### config.mk
export PLATFORM = ihp-sg13g2
export DESIGN_NAME = v2f_seq_divmod
export DESIGN_NICKNAME = d
export VERILOG_FILES = /design/src/rtl/v2f_seq_divmod.sv
export SDC_FILE = /design/constraint.sdc
export NUM_CORES = 1
export LEC_CHECK = 0
export ABC_AREA = 1
export BUFFER_PORTS_ARGS = -buffer_cell sg13g2_buf_2
export CAP_MARGIN = 20
export CORE_MARGIN = 20
export CORE_UTILIZATION = 52
export CTS_BUF_LIST = sg13g2_buf_4
export CTS_CLUSTER_SIZE = 8
export DETAILED_ROUTE_END_ITERATION = 12
export GPL_TIMING_DRIVEN = 0
export PLACE_DENSITY = 0.74
export SYNTH_ARGS = -nofsm -noshare
export SYNTH_HDL_FRONTEND = slang
export SYNTH_SLANG_ARGS = --single-unit
export TNS_END_PERCENT = 10
### constraint.sdc
create_clock -name CLK -period 5.6 [get_ports CLK]
set_input_delay 1.12 -clock CLK [delete_from_list [all_inputs] [get_ports CLK]]
set_output_delay 1.12 -clock CLK [all_outputs]
set_load 0.02 [all_outputs]
### src/rtl/v2f_seq_divmod.sv
// ----------------------------------------------------------------------------
// v2f_seq_divmod
//   Multi-cycle restoring divider that produces one quotient bit per cycle.
//   It is used where a single-cycle divide/modulo chain would be too costly.
//   Truncation is toward zero. The remainder takes the sign of the dividend.
//
// Parameters
//   WIDTH  operand/result width in bits (2..32)
//   SIGNED 1 = two's-complement operands/results, 0 = unsigned
//
// Ports
//   CLK    clock, rising edge
//   RST_N  asynchronous active-low reset
//   START  request, sampled only while idle (A and B are captured with it)
//   A, B   dividend, divisor
//   BUSY   operation in progress (FSM outside IDLE)
//   DONE   one-cycle pulse: Q, R and DIV0 are valid
//   Q, R   quotient, remainder (held until the next DONE)
//   DIV0   last operation had B == 0
// ----------------------------------------------------------------------------
module v2f_seq_divmod #(
    parameter int WIDTH  = 32,
    parameter int SIGNED = 0
) (
    input  logic             CLK,
    input  logic             RST_N,
    input  logic             START,
    input  logic [WIDTH-1:0] A,
    input  logic [WIDTH-1:0] B,
    output logic             BUSY,
    output logic             DONE,
    output logic [WIDTH-1:0] Q,
    output logic [WIDTH-1:0] R,
    output logic             DIV0
);

    localparam int CW = (WIDTH > 1) ? $clog2(WIDTH) : 1;

    localparam logic [1:0] S_IDLE = 2'd0;
    localparam logic [1:0] S_CALC = 2'd1;
    localparam logic [1:0] S_FIX  = 2'd2;

    logic [1:0]       state;
    // Dividend magnitude shifts out of the top while quotient bits shift in at
    // the bottom, so after WIDTH iterations this register holds the quotient.
    logic [WIDTH-1:0] dvd;
    logic [WIDTH-1:0] dvs;
    // The stored remainder is always below the divisor, so WIDTH bits suffice.
    // The shifted trial value below carries the extra bit.
    logic [WIDTH-1:0] rem;
    logic [WIDTH-1:0] a_raw;
    logic             a_neg;
    logic             b_neg;
    logic             div0_pend;
    logic [CW-1:0]    cnt;

    logic             a_in_neg;
    logic             b_in_neg;
    logic [WIDTH-1:0] a_abs;
    logic [WIDTH-1:0] b_abs;
    logic [WIDTH:0]   rem_shift;
    logic             fits;
    logic [WIDTH-1:0] rem_sub;
    logic [WIDTH-1:0] q_fix;
    logic [WIDTH-1:0] r_fix;

    // NOTE: every signal assigned in always_comb gets a value on every path
    // (here unconditionally), otherwise a latch is inferred.
    always_comb begin
        a_in_neg  = (SIGNED != 0) && A[WIDTH-1];
        b_in_neg  = (SIGNED != 0) && B[WIDTH-1];
        // The magnitude of the most negative value is 2**(WIDTH-1). It is
        // exact when read as an unsigned WIDTH-bit number, so the negation
        // cannot overflow.
        a_abs     = a_in_neg ? -A : A;
        b_abs     = b_in_neg ? -B : B;

        rem_shift = {rem, dvd[WIDTH-1]};
        fits      = (rem_shift >= {1'b0, dvs});
        // Only used when fits=1. The true difference is then below dvs, so the
        // low WIDTH bits are exact.
        rem_sub   = rem_shift[WIDTH-1:0] - dvs;

        // For min / -1 the magnitude quotient is 2**(WIDTH-1) with no sign
        // flip. This gives Q = A (wrapped) and R = 0.
        q_fix     = (a_neg ^ b_neg) ? -dvd : dvd;
        r_fix     = a_neg ? -rem : rem;
    end

    assign BUSY = (state != S_IDLE);

    // NOTE: sequential state uses non-blocking assignments only, so every
    // register sees pre-edge values regardless of statement order.
    always_ff @(posedge CLK or negedge RST_N) begin
        if (!RST_N) begin
            state     <= S_IDLE;
            dvd       <= '0;
            dvs       <= '0;
            rem       <= '0;
            a_raw     <= '0;
            a_neg     <= 1'b0;
            b_neg     <= 1'b0;
            div0_pend <= 1'b0;
            cnt       <= '0;
            DONE      <= 1'b0;
            Q         <= '0;
            R         <= '0;
            DIV0      <= 1'b0;
        end else begin
            DONE <= 1'b0;
            case (state)
                S_IDLE: begin
                    if (START) begin
                        a_raw <= A;
                        a_neg <= a_in_neg;
                        b_neg <= b_in_neg;
                        if (B == '0) begin
                            div0_pend <= 1'b1;
                            state     <= S_FIX;
                        end else begin
                            div0_pend <= 1'b0;
                            dvd       <= a_abs;
                            dvs       <= b_abs;
                            rem       <= '0;
                            cnt       <= '0;
                            state     <= S_CALC;
                        end
                    end
                end
                S_CALC: begin
                    rem <= fits ? rem_sub : rem_shift[WIDTH-1:0];
                    dvd <= {dvd[WIDTH-2:0], fits};
                    cnt <= cnt + CW'(1);
                    if (cnt == CW'(WIDTH - 1)) begin
                        state <= S_FIX;
                    end
                end
                S_FIX: begin
                    if (div0_pend) begin
                        Q    <= '1;
                        R    <= a_raw;
                        DIV0 <= 1'b1;
                    end else begin
                        Q    <= q_fix;
                        R    <= r_fix;
                        DIV0 <= 1'b0;
                    end
                    DONE  <= 1'b1;
                    state <= S_IDLE;
                end
                default: state <= S_IDLE;
            endcase
        end
    end

endmodule

==> results of run 1 <==
[placed cells by master, fill, tap and decap left out]
cell type / netlist / routed
a21oi_1: 91 / 91
a21oi_2: 12 / 12
a221oi_1: 1 / 1
a22oi_1: 67 / 67
and2_1: 1 / 1
buf_1: 48 / 133
buf_16: 5 / 5
buf_2: 1 / 134
buf_4: 0 / 49
buf_8: 4 / 4
dfrbpq_1: 202 / 202
inv_1: 162 / 175
inv_16: 1 / 1
inv_2: 4 / 10
inv_4: 1 / 2
mux2_1: 57 / 57
nand2_1: 213 / 213
nand2_2: 40 / 40
nand2b_1: 21 / 21
nand3_1: 15 / 15
nand4_1: 2 / 2
nor2_1: 61 / 61
nor2_2: 2 / 2
nor2b_1: 6 / 6
nor2b_2: 2 / 2
nor4_1: 8 / 8
o21ai_1: 106 / 106
xnor2_1: 17 / 17
xor2_1: 14 / 14
[final cells by class]
| cell class | instances | area [sq um] | share of cell area |
|---|---|---|---|
| sequential | 202 | 9896 | 0.4635 |
| multi-input combinational | 736 | 7160 | 0.3353 |
| timing repair buffer | 218 | 1823 | 0.08541 |
| inverter | 168 | 956.2 | 0.04479 |
| clock buffer | 49 | 711.2 | 0.03331 |
| buffer | 58 | 678.6 | 0.03178 |
| clock inverter | 20 | 125.2 | 0.005864 |
[stage by stage]
stage | cells | power, mW
2_1_floorplan | 1164 | 5.143
3_3_place_gp | 1297 | 5.829
3_5_place_dp | 1382 | 5.980
4_1_cts | 1451 | 6.666
5_1_grt | 1451 | 7.069
6_report | 1451 | 6.673
[cell families (layout without fill, tap and decap cells)]
group	count (synthesis)	in the layout	synth area share
multiplexers	57	57	0.05534
AND/OR/NAND/NOR	371	371	0.1589
buffers and inverters	226	513	0.08748
flip-flops	202	202	0.5295
AO/OA/AOI/OAI	277	277	0.1446
XOR/XNOR	31	31	0.02408
[metal layers]
metal | up-vias | share of wire | GRT usage
Metal1 | 4515 | - | -
Metal2 | 3857 | 0.49 | 0.2278
Metal3 | 177 | 0.48 | 0.1687
Metal5 | - | 0.00081 | 0
Metal4 | 2 | 0.028 | 0.0006692
[power by group through the flow]
stage,Sequential (mW),Clock (mW),Combinational [mW]
after floorplan,3.24,0,1.90
after global placement,3.22,0,2.61
after detailed placement,3.22,0,2.76
after CTS,3.19,0.694,2.78
after global routing,3.24,0.757,3.07
final,3.19,0.694,2.79
[worst max-delay path: cells and delay by family (launching register included)]
family,cells,cell delay (ps)
simple gates,30,1710
buf+inv,4,470
compound gates,4,330
flops,1,270
[final timing paths]
| path | endpoint | slack [ps] |
|---|---|---|
| min in group asynchronous | rem[7] | 1100 |
| max in group asynchronous | a_raw[2] | 3700 |
| worst min-delay path | DONE | 290 |
| worst min register to register | DONE | 290 |
| worst max-delay path | rem[18] | 2700 |
| worst max register to register | rem[18] | 2700 |
[sequential cells by signal, summed over array words and instances, names as in the netlist]
| signal | count |
|---|---|
| DIV0 | 1 |
| DONE | 1 |
| Q | 32 |
| R | 32 |
| a_raw | 32 |
| cnt | 5 |
| div0_pend | 1 |
| dvd | 32 |
| dvs | 32 |
| rem | 32 |
| state | 2 |
==> impl_metrics.py, run 1 <==
metrics = {
    "status": {
        "status": "complete, no violations",
    },
    "sta": {
        "slew_viol_final": 0,
        "clock_skew_ps": 22.92,
        "grt_setup_unrepaired": "no",
        "final-setup-viol-count": 0,
        "holdWs_ps": 288.8,
        "relSlewSlack": 0.8442,
        "worst_slew_pin_slew_ps": 390.6,
        "fmax_mhz": 344.9,
        "drv_fanout": 0,
        "fin_crit_ps": 2900,
        "finalWorstSetupSlack_ps": 2700,
        "totalNegativeSetupSlack_ps": 0,
        "hold_violations": 0,
        "min_period_over_period": 0.5178,
    },
    "setup_path": {
        "cp.arrival_ps": 3160,
        "cp-end-kind": "register",
        "path_class": "reg -> reg",
        "cpMostUsedCell": "nand2_2",
        "cp.required_ps": 5860,
        "critPathMaxFanout": 8,
        "cpPeakStageDelay_ps": 270,
        "slowest_stage": "dfrbpq_1",
        "reg2reg_from": "dvd[31]",
        "ff2ff_path_depth": 38,
        "startpoint": "dvd[31]",
        "cp-start-kind": "register",
    },
    "pwr": {
        "p_sw_frac": 0.3379,
        "pwr-share-clk": 0.104,
        "p_leak_nw": 977.7,
        "power_frac_seq": 0.478,
        "pwr_density_cell_mw_per_mm2": 312.6,
        "switchingPower_mw": 2.255,
        "combPwrFrac": 0.418,
        "peakVddDrop_mv": 4.620,
        "p_int_mw": 4.417,
    },
    "cells_and_area": {
        "nets": 1494,
        "fillers": 1847,
        "finalCoreUtilization": 0.6095,
        "drive_gt1_frac": 0.1799,
        "area_growth_pct": 14.23,
        "final_cell_area_sq_mm": 0.02135,
        "insertedDiodeCount": 0,
    },
    "route": {
        "wl_per_cell_microns": 27.15,
        "drtPass1Iterations": 5,
        "drcViolationCount": 0,
        "num_vias": 8551,
        "first_iter_violations": 454,
        "wirelength_metal2_mm": 19.44,
        "ant_nets": 0,
        "drt-vias-per-instance": 5.893,
        "dr_wl_metal3_mm": 18.81,
        "routed_wl_mm": 39.40,
        "metal4_length_mm": 1.114,
    },
    "clock_network": {
        "cts_hold_buf": 0,
        "clkTransAtPathRegs_ps": 50,
        "clkSinkCount": 202,
        "root_buffer": "buf_4",
        "cts_setup_buffers": 0,
        "clock_path_buffers": 3,
        "cts_inserted_buffers": 43,
        "cts-resized-gates": 0,
        "cts_max_level": 3,
        "cts_tree": "done",
        "clk_latency_ps": 380,
    },
    "place": {
        "dp_hpwl_mm": 31.93,
        "dpl-instance-area_sq_mm": 0.02051,
        "dpl_worst_slack_ps": 2403,
        "routabilityCongestion": 0.5178,
        "port_buffers": 133,
    },
    "synthesis": {
        "synth-seq-area-share": 0.5295,
        "synth_top_area_cell": "dfrbpq_1",
        "yosys_warnings": 1,
        "netlist_top_cells_count": "nand2_1 (213), dfrbpq_1 (202), inv_1 (162), o21ai_1 (106), a21oi_1 (91)",
        "syn_inst": 1164,
        "synth_area_sq_mm": 0.01869,
        "ys_types": 28,
        "synthTopCellsByArea": "dfrbpq_1 (53%), nand2_1 (8.3%), mux2_1 (5.5%)",
        "syn-num-nets": 1231,
        "synth_most_common_cell": "nand2_1",
        "synth_top_area_share": 0.5295,
        "synth_flop_cell": "dfrbpq_1",
        "syn_avg_cell_area_sq_um": 16.06,
        "ys_ff_latch": 202,
    },
    "die": {
        "dieArea_sq_mm": 0.05271,
        "start_util": 0.5336,
        "core_area_sq_mm": 0.03503,
        "chipWidth_microns": 229.6,
        "core.rowCount": 49,
        "ioPinCount": 134,
        "die_h_microns": 229.6,
        "tap_cells": 0,
    },
    "flow_run": {
        "max-cap-violations": 0,
    },
    "worst_hold_path": {
        "hp-start": "state[0]",
        "holdPathStages": 1,
        "hold_path.class": "reg -> reg",
    },
    "grt": {
        "antenna_found_initial": 0,
        "grt_util_all_layers": 0.09786,
        "overflow": 0,
        "grt_pass1_wl_mm": 58.97,
        "grt_pass1_vias": 8660,
        "grt_max_degree": 9,
    },
}
(Power assumes the default switching activity.)
==> run 2: changes to the inputs <==
Settings changed: ABC_AREA 1 to 0.
Clock period 5.6 ns to 2.8 ns, I/O delays scaled along.
==> run 2 against run 1 <==
Against the previous run:
- the flow now finishes with violations (setup timing)
- register-to-register slack got worse by 2800 ps
- non-clock buffer count rose by 85
- count of clock-buffer cells in the layout did not move
- clock skew rose by 3.5 ps
- worst setup slack got worse by 2800 ps
- critical path depth fell by 17
- first-iteration DRC count rose by 34%
- fmax rose by 0.96%
- largest cell class unchanged
- largest power group unchanged
==> impl_metrics.py, run 2 <==
metrics = {
    "pwr": {
        "p_sw_frac": 0.3266,
        "p_int_mw": 8.675,
        "finalPower_mw": 12.88,
        "power_frac_seq": 0.482,
        "p_leak_nw": 977.4,
        "pwr_density_cell_mw_per_mm2": 559.6,
        "switchingPower_mw": 4.208,
        "peakVddDrop_mv": 8.684,
        "pwr-share-clk": 0.110,
        "combPwrFrac": 0.408,
    },
    "synthesis": {
        "ys_types": 33,
        "syn-num-nets": 1271,
        "yosys_warnings": 1,
        "synth_area_sq_mm": 0.01971,
        "syn_avg_cell_area_sq_um": 16.37,
        "synthTopCellsByArea": "dfrbpq_1 (50%), o21ai_1 (8.1%), mux2_1 (6.1%)",
        "ys_ff_latch": 202,
        "synth-seq-area-share": 0.5021,
        "synth_flop_cell": "dfrbpq_1",
        "netlist_top_cells_count": "dfrbpq_1 (202), o21ai_1 (176), nand2_1 (123), a21oi_1 (91), buf_1 (83)",
        "synth_top_area_cell": "dfrbpq_1",
        "syn_inst": 1204,
        "synth_most_common_cell": "dfrbpq_1",
        "synth_top_area_share": 0.5021,
    },
    "setup_path": {
        "cp.required_ps": 3070,
        "cp-start-kind": "register",
        "ff2ff_setup_slack_ps": -70,
        "path_class": "reg -> reg",
        "critPathMaxFanout": 8,
        "cp.arrival_ps": 3140,
        "cp-end-kind": "register",
    },
    "grt": {
        "overflow": 0,
        "grt_max_degree": 9,
        "grt_pass1_vias": 9645,
        "grt_util_all_layers": 0.1093,
        "antenna_found_initial": 0,
        "grt_pass1_wl_mm": 69.32,
    },
    "clock_network": {
        "clk_latency_ps": 390,
        "clkSinkCount": 202,
        "cts_inserted_buffers": 44,
        "clkTransAtPathRegs_ps": 50,
        "cts_max_level": 3,
        "root_buffer": "buf_4",
        "clock_path_buffers": 3,
        "cts_tree": "done",
        "cts_hold_buf": 0,
    },
    "die": {
        "dieArea_sq_mm": 0.05508,
        "chipWidth_microns": 234.7,
        "start_util": 0.5364,
        "core.rowCount": 50,
        "ioPinCount": 134,
        "core_area_sq_mm": 0.03674,
        "tap_cells": 0,
        "die_h_microns": 234.7,
    },
    "sta": {
        "slew_viol_final": 0,
        "min_period_over_period": 1.026,
        "worst_slew_pin_slew_ps": 403.3,
        "fin_crit_ps": 2872,
        "drv_fanout": 0,
        "clock_skew_ps": 26.47,
        "grt_setup_unrepaired": "yes",
        "final-setup-viol-count": 13,
        "relSlewSlack": 0.8392,
        "finalWorstSetupSlack_ps": -72.32,
        "fmax_mhz": 348.2,
        "hold_violations": 0,
    },
    "status": {
        "violations": "setup timing",
        "status": "finished, violations left",
    },
    "cells_and_area": {
        "insertedDiodeCount": 0,
        "area_growth_pct": 16.82,
        "final_cell_mix": "dfrbpq_1 (197), buf_1 (197), o21ai_1 (176)",
        "finalCoreUtilization": 0.6267,
        "nets": 1574,
        "drive_gt1_frac": 0.1581,
    },
    "route": {
        "wl_per_cell_microns": 30.61,
        "drcViolationCount": 0,
        "wirelength_metal2_mm": 23.30,
        "metal4_length_mm": 1.860,
        "drt-vias-per-instance": 6.459,
        "num_vias": 9889,
        "dr_wl_metal3_mm": 21.66,
        "first_iter_violations": 610,
        "drtPass1Iterations": 7,
        "routed_wl_mm": 46.86,
        "ant_nets": 0,
    },
    "worst_hold_path": {
        "hold_path.class": "reg -> reg",
    },
    "place": {
        "dp_hpwl_mm": 37.43,
        "port_buffers": 133,
        "dpl_worst_slack_ps": -808.8,
        "routabilityCongestion": 0.5229,
    },
    "flow_run": {
        "max-cap-violations": 0,
    },
}
run 2: cell count changes after synthesis, sizes merged, moves of 42 or more:
cell and change:
o21ai +70, a22oi -57, and2 +42, inv -109, nand2 -130, buf +46
run 2: critical path, stage by stage (launching register included):
cell	delay, ps
dfrbpq_2	190
buf_8	80
nor2b_2	90
nor4_2	180
buf_1	110
nand4_1	160
a21oi_2	140
nor4_2	90
or4_1	240
buf_8	90
nand4_1	60
nand4_1	170
a22oi_1	180
or4_1	150
buf_8	90
buf_8	80
nand3_1	120
buf_1	110
buf_2	90
buf_1	80
or4_1	190
nand3_1	50
run 2: kinds of logic after synthesis:
family	count (synthesis)	synth area share
AOI/OAI and AO/OA	294	0.1404
and+or+nand+nor	429	0.1983
muxes	66	0.06076
buffers and inverters	163	0.06168
DFF	202	0.5021
xor gates and xnor gates	50	0.03682
run 2: final timing paths:
check | from | end | cells after the start
max | rem[9] | rem[25] | 21
min | R[5] | R[5] | 2
max reg2reg | rem[9] | rem[25] | 21
min reg2reg | R[5] | R[5] | 2
max in group asynchronous | RST_N | R[24] | 6
min in group asynchronous | RST_N | rem[13] | 3
run 2: layer usage:
metal,vias up,part of all wire,GRT usage
Metal1,4928,-,-
Metal2,4659,0.50,0.2637
Metal3,295,0.46,0.1805
Metal4,7,0.040,0.002152
Metal5,-,0.00062,0
run 2: stage by stage:
step	hold WS, ps	area (sq um)	setup TNS, ps	instances
finish	283.2	23020	-510.9	1531
global route	300.7	23020	-4712	1531
global placement	272.5	20920	-81660	1337
floorplan	260.9	19710	0	1204
CTS	289.1	22720	0	1519
detailed placement	276.9	21660	-15350	1440
run 2: area by class of cell:
| cell class | count | area (sq um) |
|---|---|---|
| fillers | 1947 | 13720 |
| clock buffers | 49 | 711.2 |
| clock inverters | 21 | 134.3 |
| flip-flops and latches | 202 | 9905 |
| plain buffers | 100 | 927.2 |
| repair buffers | 261 | 2361 |
| multi-input cells | 839 | 8666 |
| inverters | 59 | 321.1 |
run 2: power groups by stage:
stage / logic, mW / clock network (mW) / registers [mW]
floorplan: 3.11 / 0 / 6.27
global placement: 4.45 / 0 / 6.24
detailed placement: 4.78 / 0 / 6.25
CTS: 4.95 / 1.41 / 6.21
global route: 5.67 / 1.53 / 6.32
finish: 5.25 / 1.41 / 6.22
run 2: repair_timing:
item / in CTS / in global routing
pin swaps: 14 / 23
setup endpoints to repair: 32 / 26
resized for setup: 26 / 25
cloned: 0 / 0
setup buffers: 10 / 15
